==> src/rtl/jk_pkg.sv <==
// rtl/jk_pkg.sv - command/state encodings and JK decode shared by the JK bank arbiter
package jk_pkg;

  localparam logic [1:0] CMD_HOLD = 2'b00;
  localparam logic [1:0] CMD_RST  = 2'b01;
  localparam logic [1:0] CMD_SET  = 2'b10;
  localparam logic [1:0] CMD_TGL  = 2'b11;

  typedef enum logic [1:0] {
    IDLE  = 2'd0,
    GRANT = 2'd1,
    APPLY = 2'd2
  } arb_state_t;

  // Returns {J, K} for a command.
  function automatic logic [1:0] cmd_to_jk(input logic [1:0] c);
    logic [1:0] jk;
    jk = 2'b00;
    case (c)
      CMD_HOLD: jk = 2'b00;
      CMD_RST:  jk = 2'b01;
      CMD_SET:  jk = 2'b10;
      CMD_TGL:  jk = 2'b11;
      default:  jk = 2'b00;
    endcase
    return jk;
  endfunction

endpackage

==> src/rtl/jk_ff_bank.sv <==
// rtl/jk_ff_bank.sv - W independent JK flip-flops with per-bit enable, async reset to 0
module jk_ff_bank #(
  parameter int W = 8
) (
  input  logic         clk,
  input  logic         rst,
  input  logic [W-1:0] enable,
  input  logic [W-1:0] J,
  input  logic [W-1:0] K,
  output logic [W-1:0] Q
);

  always_ff @(posedge clk or posedge rst) begin
    if (rst) begin
      Q <= '0;
    end else begin
      for (int i = 0; i < W; i++) begin
        if (enable[i]) begin
          case ({J[i], K[i]})
            2'b01:   Q[i] <= 1'b0;
            2'b10:   Q[i] <= 1'b1;
            2'b11:   Q[i] <= ~Q[i];
            default: Q[i] <= Q[i];
          endcase
        end
      end
    end
  end

endmodule

==> src/rtl/jk_bank_arbiter.sv <==
// rtl/jk_bank_arbiter.sv - serialises requester JK commands onto a shared flip-flop bank
// JK_ARB_ROUNDROBIN_EN selects round-robin arbitration; otherwise fixed lowest-index priority.
module jk_bank_arbiter #(
  parameter int NREQ = 4,
  parameter int W    = 8
) (
  input  logic                clk,
  input  logic                rst,
  input  logic [NREQ-1:0]     req,
  input  logic [2*NREQ-1:0]   cmd,
  input  logic [W*NREQ-1:0]   mask,
  output logic [NREQ-1:0]     grant,
  output logic                busy,
  output logic [W-1:0]        Q
);

  import jk_pkg::*;

  localparam int IW = (NREQ > 1) ? $clog2(NREQ) : 1;

  arb_state_t      state, state_nxt;
  logic [IW-1:0]   sel_q, sel_nxt, pick;
  logic            any_elig;
  logic [NREQ-1:0] elig;
  logic [1:0]      hold_cmd;
  logic [W-1:0]    hold_mask;
  logic [W-1:0]    bank_en, bank_j, bank_k;
  logic [1:0]      jk;

`ifdef JK_ARB_ROUNDROBIN_EN
  logic [IW-1:0] ptr, ptr_nxt;

  // Descending scan so the requester closest to ptr is the last (winning) assignment.
  always_comb begin
    int idx;
    idx      = 0;
    elig     = req;
    if (state == APPLY) elig[sel_q] = 1'b0;
    any_elig = 1'b0;
    pick     = '0;
    for (int k = NREQ - 1; k >= 0; k--) begin
      idx = (int'(ptr) + k) % NREQ;
      if (elig[idx]) begin
        any_elig = 1'b1;
        pick     = IW'(idx);
      end
    end
    ptr_nxt = (int'(pick) == NREQ - 1) ? '0 : pick + IW'(1);
  end

  always_ff @(posedge clk or posedge rst) begin
    if (rst) begin
      ptr <= '0;
    end else if (state_nxt == GRANT) begin
      ptr <= ptr_nxt;
    end
  end
`else
  // Without rotation the just-served requester stays eligible, so a held req[0] wins every slot.
  always_comb begin
    elig     = req;
    any_elig = 1'b0;
    pick     = '0;
    for (int k = NREQ - 1; k >= 0; k--) begin
      if (elig[k]) begin
        any_elig = 1'b1;
        pick     = IW'(k);
      end
    end
  end
`endif

  always_comb begin
    state_nxt = state;
    sel_nxt   = sel_q;
    grant     = '0;
    busy      = (state != IDLE);
    bank_en   = '0;
    case (state)
      IDLE: begin
        if (any_elig) begin
          state_nxt = GRANT;
          sel_nxt   = pick;
        end
      end
      GRANT: begin
        grant     = NREQ'(1) << sel_q;
        state_nxt = APPLY;
      end
      APPLY: begin
        bank_en = hold_mask;
        if (any_elig) begin
          state_nxt = GRANT;
          sel_nxt   = pick;
        end else begin
          state_nxt = IDLE;
        end
      end
      default: state_nxt = IDLE;
    endcase
  end

  always_ff @(posedge clk or posedge rst) begin
    if (rst) begin
      state     <= IDLE;
      sel_q     <= '0;
      hold_cmd  <= '0;
      hold_mask <= '0;
    end else begin
      state <= state_nxt;
      sel_q <= sel_nxt;
      if (state == GRANT) begin
        hold_cmd  <= cmd[2*int'(sel_q) +: 2];
        hold_mask <= mask[W*int'(sel_q) +: W];
      end
    end
  end

  assign jk     = cmd_to_jk(hold_cmd);
  assign bank_j = {W{jk[1]}};
  assign bank_k = {W{jk[0]}};

  jk_ff_bank #(.W(W)) u_bank (
    .clk    (clk),
    .rst    (rst),
    .enable (bank_en),
    .J      (bank_j),
    .K      (bank_k),
    .Q      (Q)
  );

endmodule

==> config.mk <==
export PLATFORM = asap7
export DESIGN_NAME = jk_bank_arbiter
export DESIGN_NICKNAME = d
export VERILOG_FILES = /design/src/rtl/jk_pkg.sv /design/src/rtl/jk_ff_bank.sv /design/src/rtl/jk_bank_arbiter.sv
export SDC_FILE = /design/constraint.sdc
export NUM_CORES = 1
export LEC_CHECK = 0
export ABC_AREA = 1
export ABC_CLOCK_PERIOD_IN_PS = 474
export BUFFER_PORTS_ARGS = -buffer_cell BUFx2_ASAP7_75t_R
export CAP_MARGIN = 20
export CORE_MARGIN = 1.2
export CORE_UTILIZATION = 40
export CORNER = TC
export CTS_CLUSTER_SIZE = 40
export DETAILED_ROUTE_END_ITERATION = 10
export HOLD_SLACK_MARGIN = 10.0
export PLACE_DENSITY_LB_ADDON = 0.1
export SLEW_MARGIN = 15
export SYNTH_ARGS = -nofsm -noshare
export SYNTH_HDL_FRONTEND = slang
export SYNTH_HIERARCHICAL = 1
export SYNTH_MINIMUM_KEEP_SIZE = 0
export SYNTH_SLANG_ARGS = --single-unit
==> constraint.sdc <==
# times in ps, capacitances in fF
create_clock -name clk -period 474 [get_ports clk]
set_clock_uncertainty 20 [all_clocks]
set_input_delay 71.1 -clock clk [delete_from_list [all_inputs] [get_ports clk]]
set_output_delay 71.1 -clock clk [all_outputs]
set_load 5 [all_outputs]
After elaboration in Yosys (flattened, before gate mapping). Cells that the tools add are included. Widths: inputs -> output; s select.

Logic and storage cells: 68. Input port bits: 46. Bits in registers: 22. Output and inout port bits: 13.

Bitwise operators: 8. Shift-type cells: 3. Reduce and logical (&&, ||, !) cells: 14. Equal/unequal tests: 9. Multiplexer cells: 22.

Operators by type and width (number): $shiftx 32x6->8 (1); $pmux 1 s3 (8); $reduce_and 2->1 (9); $eq 2x2->1 const B (5); $mux 2 (5); $mux 8 (1); $not 1->1 (8); $pmux 2 s4 (1); $shiftx 8x4->2 (1); $eq 2x1->1 const B (3); $pmux 2 s3 (1); $mux 1 (5); $logic_not 2->1 (2); $mux 4 (1); $shl 1x2->4 const A (1); $reduce_bool 3->1 (1); $ne 2x2->1 const B (1); $reduce_bool 2->1 (1); $reduce_or 2->1 (1).

Logic depth before layout (Yosys ltp). Gate-level depths: netlist of run 1.

Depth in word-level cells: 6. Mapped depth: 7. Mapped depth without buffers: 5.

By module. Netlist of run 1, hierarchy kept.

By module, submodules not included: jk_bank_arbiter (area each 19.085 µm², instances 1, cells an instance 158, seq. area each 5.307 µm²); jk_ff_bank (area each 7.319 µm², instances 1, cells an instance 50, seq. area each 3.033 µm²).

Least setup slack after synthesis of run 1. No wires, ideal clock.

Kind: flip-flop to output port. From: register state[1]. To: output grant[3]. Path buffers: 1. Data required time: 382.9 ps. Stages on the path, launching flop included: 5. Data arrival time: 180.4 ps. Setup slack: 202.5 ps. Cells stage by stage: DFFASRHQNx1 INVx3 NOR2x2 BUFx6f AND3x1.

Cells in the longest elaborated chain, start to end: 2.

Ends and longest elaborated chain: from (decl) (RTL line jk_bank_arbiter.sv:21) `arb_state_t state, state_nxt;`; from (signal assigned) (RTL line jk_bank_arbiter.sv:110) `state <= state_nxt;`; $eq 2x1->1 (RTL line jk_bank_arbiter.sv:79) `case (state)`; $mux 4 (RTL line jk_bank_arbiter.sv:79); to (decl) (RTL line jk_bank_arbiter.sv:12) `output logic [NREQ-1:0] grant,`.

Every way passes these cells.

Worst setup path after layout of run 1.
From: register state[0]. To: output grant[2].

The elaborated chain is that of the path after synthesis.

==> key figures, run 1 <==
Outcome
  • Outcome: completed

Global routing
  • Largest net degree at the start of global routing: 18
  • Gr ovfl total: 0
  • First-pass GRT wire length: 754 µm
  • Vias in the first global route: 1826
  • Total GRT Usage: under 10%

Routing
  • M3 routed WL: ~180 µm
  • M2 Wirelength: about 180 µm
  • Via Count: about 1800
  • Final Routed Wirelength: 431 µm
  • Via density: ~5.2
  • M4 WL post-DR: 52 µm
  • DR DRC count: 0
  • Drt pass-1 iters: 2
  • Iteration-0 DRC Markers: 17
  • Antenna Nets Post-Route: 0
  • DR WL/cell: between 1 and 1.5 µm

Die
  • IO Count: 59
  • Die Area: ~110 µm²
  • Starting Density: between 40% and 50%
  • Placeable Area: approximately 63 µm²
  • Die Span X: 10.5 µm
  • Die height: about 11 µm
  • FP Rows: 29

STA
  • Slew of the pin with the lowest slew margin: roughly 170 ps
  • Final Slew Violations: 0
  • Fmax: ~2600 MHz
  • Post-Route Setup TNS: 0 ps
  • Final period util: ~82%
  • Final hold vios: 0
  • Unrepaired setup endpoints after global routing: false
  • Hold_ws: about 11 ps
  • Normalized max-slew margin: 46.2%
  • Final min period: 388 ps
  • PnR worst setup slack: between 80 and 90 ps
  • Setup-failing EPs final: 0

Synth
  • Yosys warns: 33
  • Cell variety after synth: 20
  • Syn avg cell area: between 0.1 and 0.15 µm²
  • Cells after synthesis: between 200 and 250
  • Post-synthesis register bit count: 22
  • Synthesized cell area: 26.4 µm²
  • Sequential share of the synthesized area: approximately a third

Power
  • Int Power: about 0.16 mW
  • Sw Share: between 50% and 60%
  • Pwr Density: 10400 nW/µm²
  • Net Sw Power: approximately 0.17 mW
  • Worst VDD drop: 1.71 mV
  • Gate power share: about three fifths
  • Tot Pwr: ~0.33 mW
  • P_leak: around 20 nW
  • Clock power share: under 10%
  • Part of the power in registers: 34.8%

Clock network
  • Number of H-tree levels: 1
  • Clock transition at path regs: roughly 36 ps
  • Total clock sinks: 22
  • Hold Buf Count CTS: 0
  • Postcts setup bufs: 0
  • Clock buffer depth: 2
  • CTS tree: done
  • Post-CTS sizing: 0
  • Root buffer cell: BUFx2
  • Worst skew pair latency: between 40 and 50 ps
  • Cts bufs inserted: 3

Placement
  • Last weighted congestion value of the routability-driven placer: roughly 0.51
  • Area post-placement: around 32 µm²
  • HPWL Detailed: 381 µm
  • Dpl cells: 338
  • Pre-CTS WS: 142 ps
  • # port buffers: 58

Finish
  • Layout Nets: between 300 and 400
  • Fill cell total of the finished layout: roughly 370
  • Synth-to-Final Area Change: 21.5%
  • Final Util: 50.9%
  • Most frequent cells in the layout: BUFx2, NAND2x1, AOI21x1, INVx1
  • Share of layout cells above drive strength 1: between 30% and 40%
  • Commonest non-fill, non-tap cell in the layout: BUFx2
  • Final std cells w/o fill: around 340
  • Final Cell Area: 32.1 µm²
  • N_diodes: 0

Setup path
  • CP arrival: between 200 and 300 ps
  • Crit. End Element: primary output
  • Crit start category: register
  • CP startpoint: state[0]$_DFFE_PP0P_
  • Critical path peak fanout: 16
  • WS Path Type: reg -> out
  • R2R Path Start: sel_q[0]$_DFFE_PP0P_
  • Required time worst endpoint: 383 ps

Min path
  • Class of the worst hold path: in -> async

Run
  • Maxcap violations: 0
cells by family after synthesis:
family / share of synthesized area [%]
buffers and inverters: 14.5
flip-flops: 31.6
AO/OA/AOI/OAI: 20.0
other: 0.331
AND/OR/NAND/NOR: 33.6
registers in the layout, summed over array words and instances (netlist names):
signal and cells:
state 2, hold_cmd 2, u_bank/Q 8, sel_q 2
hold_mask 8
final cells by class:
cell class | count | area, µm² | area share [%]
Clock buffer | 3 | 0.219 | 0.682
Inverter | 42 | 2.22 | 6.91
Multi-Input combinational cell | 133 | 14.2 | 44.1
Sequential cell | 22 | 8.34 | 26.0
Tap cell | 58 | 1.69 | 5.27
Tie cell | 22 | 0.962 | 3.00
Timing Repair Buffer | 61 | 4.49 | 14.0
synthesized netlist by cell type:
| cell | instances | area [µm²] |
|---|---|---|
| AOI21x1 | 37 | 4.32 |
| NAND2x1 | 37 | 3.24 |
| INVx1 | 30 | 1.31 |
| DFFASRHQNx1 | 22 | 8.34 |
| NOR2x1 | 20 | 1.75 |
| AND3x1 | 11 | 0.962 |
| INVx2 | 8 | 0.467 |
| NAND2x2 | 8 | 1.17 |
| NAND3x1 | 8 | 1.28 |
| OAI21x1 | 5 | 0.583 |
| BUFx6f | 4 | 0.583 |
| BUFx12f | 3 | 0.787 |
| OA21x2 | 3 | 0.306 |
| BUFx4f | 2 | 0.233 |
| INVx3 | 2 | 0.146 |
| INVx8 | 2 | 0.292 |
| NOR3x1 | 2 | 0.321 |
| TIEHIx1 | 2 | 0.0875 |
| AO21x1 | 1 | 0.0875 |
| NOR2x2 | 1 | 0.146 |
power groups by stage:
stage                     clock (mW)  combinational (mW)  sequential, mW
after floorplan                    0               0.186           0.110
after global placement             0               0.196           0.118
after detailed placement           0               0.197           0.118
after CTS                     0.0228               0.198           0.116
after global routing          0.0242               0.209           0.118
final                         0.0223               0.195           0.116
final timing paths:
kind | endpoint | slack [ps] | cells after the start
setup / recovery | grant[2] | 86 | 4
hold / removal | u_bank/Q[6]$_DFFE_PP0P_ | 11 | 2
setup reg to reg | hold_mask[7]$_DFFE_PP0P_ | 169 | 5
hold reg to reg | hold_mask[6]$_DFFE_PP0P_ | 47 | 3
max in group asynchronous | hold_cmd[0]$_DFFE_PP0P_ | 381 | 2
min in group clk | sel_q[0]$_DFFE_PP0P_ | 25 | 4
per-layer routing:
metal  track usage [%]  vias to the layer above  share of wire (%)
M7                   0                        -                  0
M6                   0                        0                  0
M5                2.27                        0                5.1
M4                2.81                       22                 12
M3                9.12                       84                 42
M2                11.1                      897                 41
M1                   -                      766                  -
worst max-delay path, stage by stage (launching register included):
cell and delay [ps]:
DFFASRHQNx1 105, NOR2x2 63, INVx1 34, NOR2x1 15, BUFx2 30
(Power assumes the default switching activity.)
==> run 2: changes to the inputs <==
--- a/config.mk
+++ b/config.mk
@@ -5,8 +5,8 @@
 export SDC_FILE = /design/constraint.sdc
 export NUM_CORES = 1
 export LEC_CHECK = 0
-export ABC_AREA = 1
-export ABC_CLOCK_PERIOD_IN_PS = 474
+export ABC_AREA = 0
+export ABC_CLOCK_PERIOD_IN_PS = 350
 export BUFFER_PORTS_ARGS = -buffer_cell BUFx2_ASAP7_75t_R
 export CAP_MARGIN = 20
 export CORE_MARGIN = 1.2
==> constraint.sdc (replaced) <==
# times in ps, capacitances in fF
create_clock -name clk -period 350 [get_ports clk]
set_clock_uncertainty 20 [all_clocks]
set_input_delay 52.5 -clock clk [delete_from_list [all_inputs] [get_ports clk]]
set_output_delay 52.5 -clock clk [all_outputs]
set_load 5 [all_outputs]
==> run 2 against run 1 <==
Against the previous run: final area is 1.8% lower; cell count is 13% lower; critical path depth stayed put; core utilization is 2.3 points higher; critical path type unchanged.
==> key figures, run 2 <==
Synth
  • Synth area leader: DFFASRHQNx1
  • Top cells by count, synth: DFFASRHQNx1, AND2x2, AO211x2
  • Yosys warns: 33 (unchanged)
  • Most used flip-flop cell after synthesis: DFFASRHQNx1
  • Cell variety after synth: 26 (+30%)
  • Count leader, synth: DFFASRHQNx1
  • Cells after synthesis: 158 (-24%)
  • Sequential share of the synthesized area: 33.2% (+1.6 points)
  • Post-synthesis register bit count: 22 (unchanged)
  • Synth area leaders: DFFASRHQNx1, AO211x2, AO31x2
  • Syn avg cell area: 0.159 µm² (+25%)
  • Synth top area share: 33.2% (+1.6 points)
  • Synthesized cell area: 25.1 µm² (-4.9%)
  • Ys async rst share: 100% (unchanged)

Clock network
  • Postcts setup bufs: 0 (unchanged)
  • Clock transition at path regs: 35 ps (about the same)
  • Cts bufs inserted: 3 (unchanged)
  • Worst skew pair latency: 47 ps (about the same)
  • Post-CTS sizing: 0 (unchanged)
  • Root buffer cell: BUFx2
  • CTS tree: done
  • Number of H-tree levels: 1 (unchanged)
  • Total clock sinks: 22 (unchanged)
  • Hold Buf Count CTS: 7 (+7)
  • Clock buffer depth: 2 (unchanged)

Setup path
  • WS Path Type: reg -> out
  • Cell Chain, Critical Path: INVx4 > AND2x4 > AND3x1 > BUFx2
  • Slowest stage cell, crit path: DFFASRHQNx1
  • R2R Path Start: state[0]$_DFFE_PP0P_
  • CP delay by family, top: flip-flops
  • CP arrival: 260 ps (-36 ps)
  • Required time worst endpoint: 278 ps (-105 ps)
  • Worst R2R Setup Slack: 53 ps (-116 ps)
  • Critical path peak fanout: 15 (-1)
  • R2R depth: 6 (+1)
  • Crit. End Element: primary output
  • Crit start category: register
  • Worst r2r dst: u_bank/Q[5]$_DFFE_PP0P_
  • Bufs and invs on worst path: 2 (unchanged)
  • Crit path largest cell delay: 100 ps (-5 ps)

STA
  • Post-Route Setup TNS: 0 ps (unchanged)
  • Final min period: around 330 ps
  • Final period util: between 90% and 100%
  • Unrepaired setup endpoints after global routing: false
  • Fmax: 3000 MHz
  • Slew of the pin with the lowest slew margin: 112 ps (-59.9 ps)
  • Setup-failing EPs final: 0 (unchanged)
  • Final Slew Violations: 0 (unchanged)
  • Final hold vios: 0 (unchanged)
  • Normalized max-slew margin: 65.0% (+19 points)

Finish
  • N_diodes: 0 (unchanged)
  • Layout Nets: 287 (-13%)
  • Commonest non-fill, non-tap cell in the layout: BUFx2
  • Fill cell total of the finished layout: 344 (-8.0%)
  • FF/Latch Area: 8.34 µm² (unchanged)
  • Final Cell Area: 31.5 µm² (-1.8%)
  • Share of layout cells above drive strength 1: 61.1% (+30 points)
  • Final std cells w/o fill: 295 (-13%)
  • Synth-to-Final Area Change: 25.4%
  • Most frequent cells in the layout: BUFx2, DFFASRHQNx1, TIEHIx1, AND2x2, AO211x2
  • Multi-input gate area: 14.4 µm² (+1.4%)
  • Regs by FF count: hold_mask: 8 flops, u_bank/Q: 8 flops

Die
  • FP Rows: 28 (-3.4%)
  • Die Area: 107 µm² (-3.8%)
  • Die Span X: 10.3 µm (-1.9%)
  • Placeable Area: 59.2 µm² (-6.0%)
  • Starting Density: 42.4% (+0.53 points)
  • IO Count: 59 (unchanged)
  • Die height: 10.3 µm (-1.9%)

Min path
  • Worst Hold Depth: 3
  • Worst Hold Launch: mask[24]
  • WHS Endpoint: hold_mask[0]$_DFFE_PP0P_
  • Class of the worst hold path: in -> reg

Routing
  • DR DRC count: 0 (unchanged)
  • Via density: 5.36 (+3.3%)
  • Final Routed Wirelength: 429 µm (-0.46%)
  • Iteration-0 DRC Markers: 13 (-4)
  • Via Count: 1581 (-11%)
  • DR WL/cell: 1.45 µm (+15%)
  • Antenna Nets Post-Route: 0 (unchanged)
  • Drt pass-1 iters: 2 (unchanged)

Global routing
  • Gr ovfl total: 0 (unchanged)
  • First-pass GRT wire length: 743 µm (-1.5%)
  • Total GRT Usage: 5.14% (+0.010 points)
  • Largest net degree at the start of global routing: 24 (+6)
  • Vias in the first global route: 1656 (-9.3%)

Power
  • Worst VDD drop: 2.08 mV (+22%)
  • P_leak: 19.7 nW (-0.60%)
  • Pwr Density: 13300 nW/µm² (+29%)

Placement
  • # port buffers: 58 (unchanged)
  • Area post-placement: 30.8 µm² (-3.4%)
  • HPWL Detailed: 371 µm (-2.6%)
  • Last weighted congestion value of the routability-driven placer: 0.532 (+4.9%)
  • Dpl cells: 285 (-16%)

Outcome
  • Outcome: completed

Run
  • Maxcap violations: 0 (unchanged)
## run 2: kinds of logic after synthesis
group,after synthesis,synth area share [%]
simple gates,53,18.7
compound gates,54,38.4
buf+inv,27,9.29
flops,22,33.2
other cells,2,0.348
## run 2: cell type report
cell class | count | share of cell area (%)
Tie cell | 22 | 3.05
Tap cell | 56 | 5.18
Clock buffer | 3 | 0.694
Timing Repair Buffer | 69 | 16.1
Multi-Input combinational cell | 107 | 45.6
Sequential cell | 22 | 26.5
Inverter | 16 | 2.87
## run 2: metal layers
layer	track usage [%]	routed length [µm]	part of all wire, %
M7	0	0	0
M6	0	0	0
M5	2.51	24	5.6
M4	3.61	57	13
M3	8.51	167	39
M2	10.9	180	42
## run 2: through the flow
step	worst slack, ps	total power [mW]	utilization (%)	hold slack, ps
after global placement	63.9	0.392	52.0	48.8
final	17.0	0.420	53.2	21.4
after global routing	7.08	0.440	53.2	18.2
after floorplan	107	0.365	-	28.1
after CTS	16.4	0.424	53.2	20.3
after detailed placement	60.4	0.394	52.0	49.3
## run 2: worst max-delay path by stage
stage / start / to / slack (ps) / cells after the start
floorplan: sel_q[0]$_DFFE_PP0P_ / grant[1] / 107 / 3
global placement: state[0]$_DFFE_PP0P_ / u_bank/Q[0]$_DFFE_PP0P_ / 64 / 6
detailed placement: state[0]$_DFFE_PP0P_ / u_bank/Q[5]$_DFFE_PP0P_ / 60 / 6
CTS: state[0]$_DFFE_PP0P_ / grant[2] / 16 / 4
global route: state[0]$_DFFE_PP0P_ / grant[1] / 7 / 4
finish: state[0]$_DFFE_PP0P_ / grant[1] / 17 / 4
## run 2: where the power goes
group	switching, mW	total (mW)	internal, mW
Clock	0.0205	0.0295	0.00900
Combinational	0.130	0.239	0.109
Sequential	0.0316	0.151	0.120
## run 2: worst reg2reg max path, stage delays in order, from the launching register on
cell,delay (ps)
DFFASRHQNx1,100
INVx4,18
BUFx3,35
OR2x2,46
NOR2x1,22
NAND2x1,14
AO21x2,24
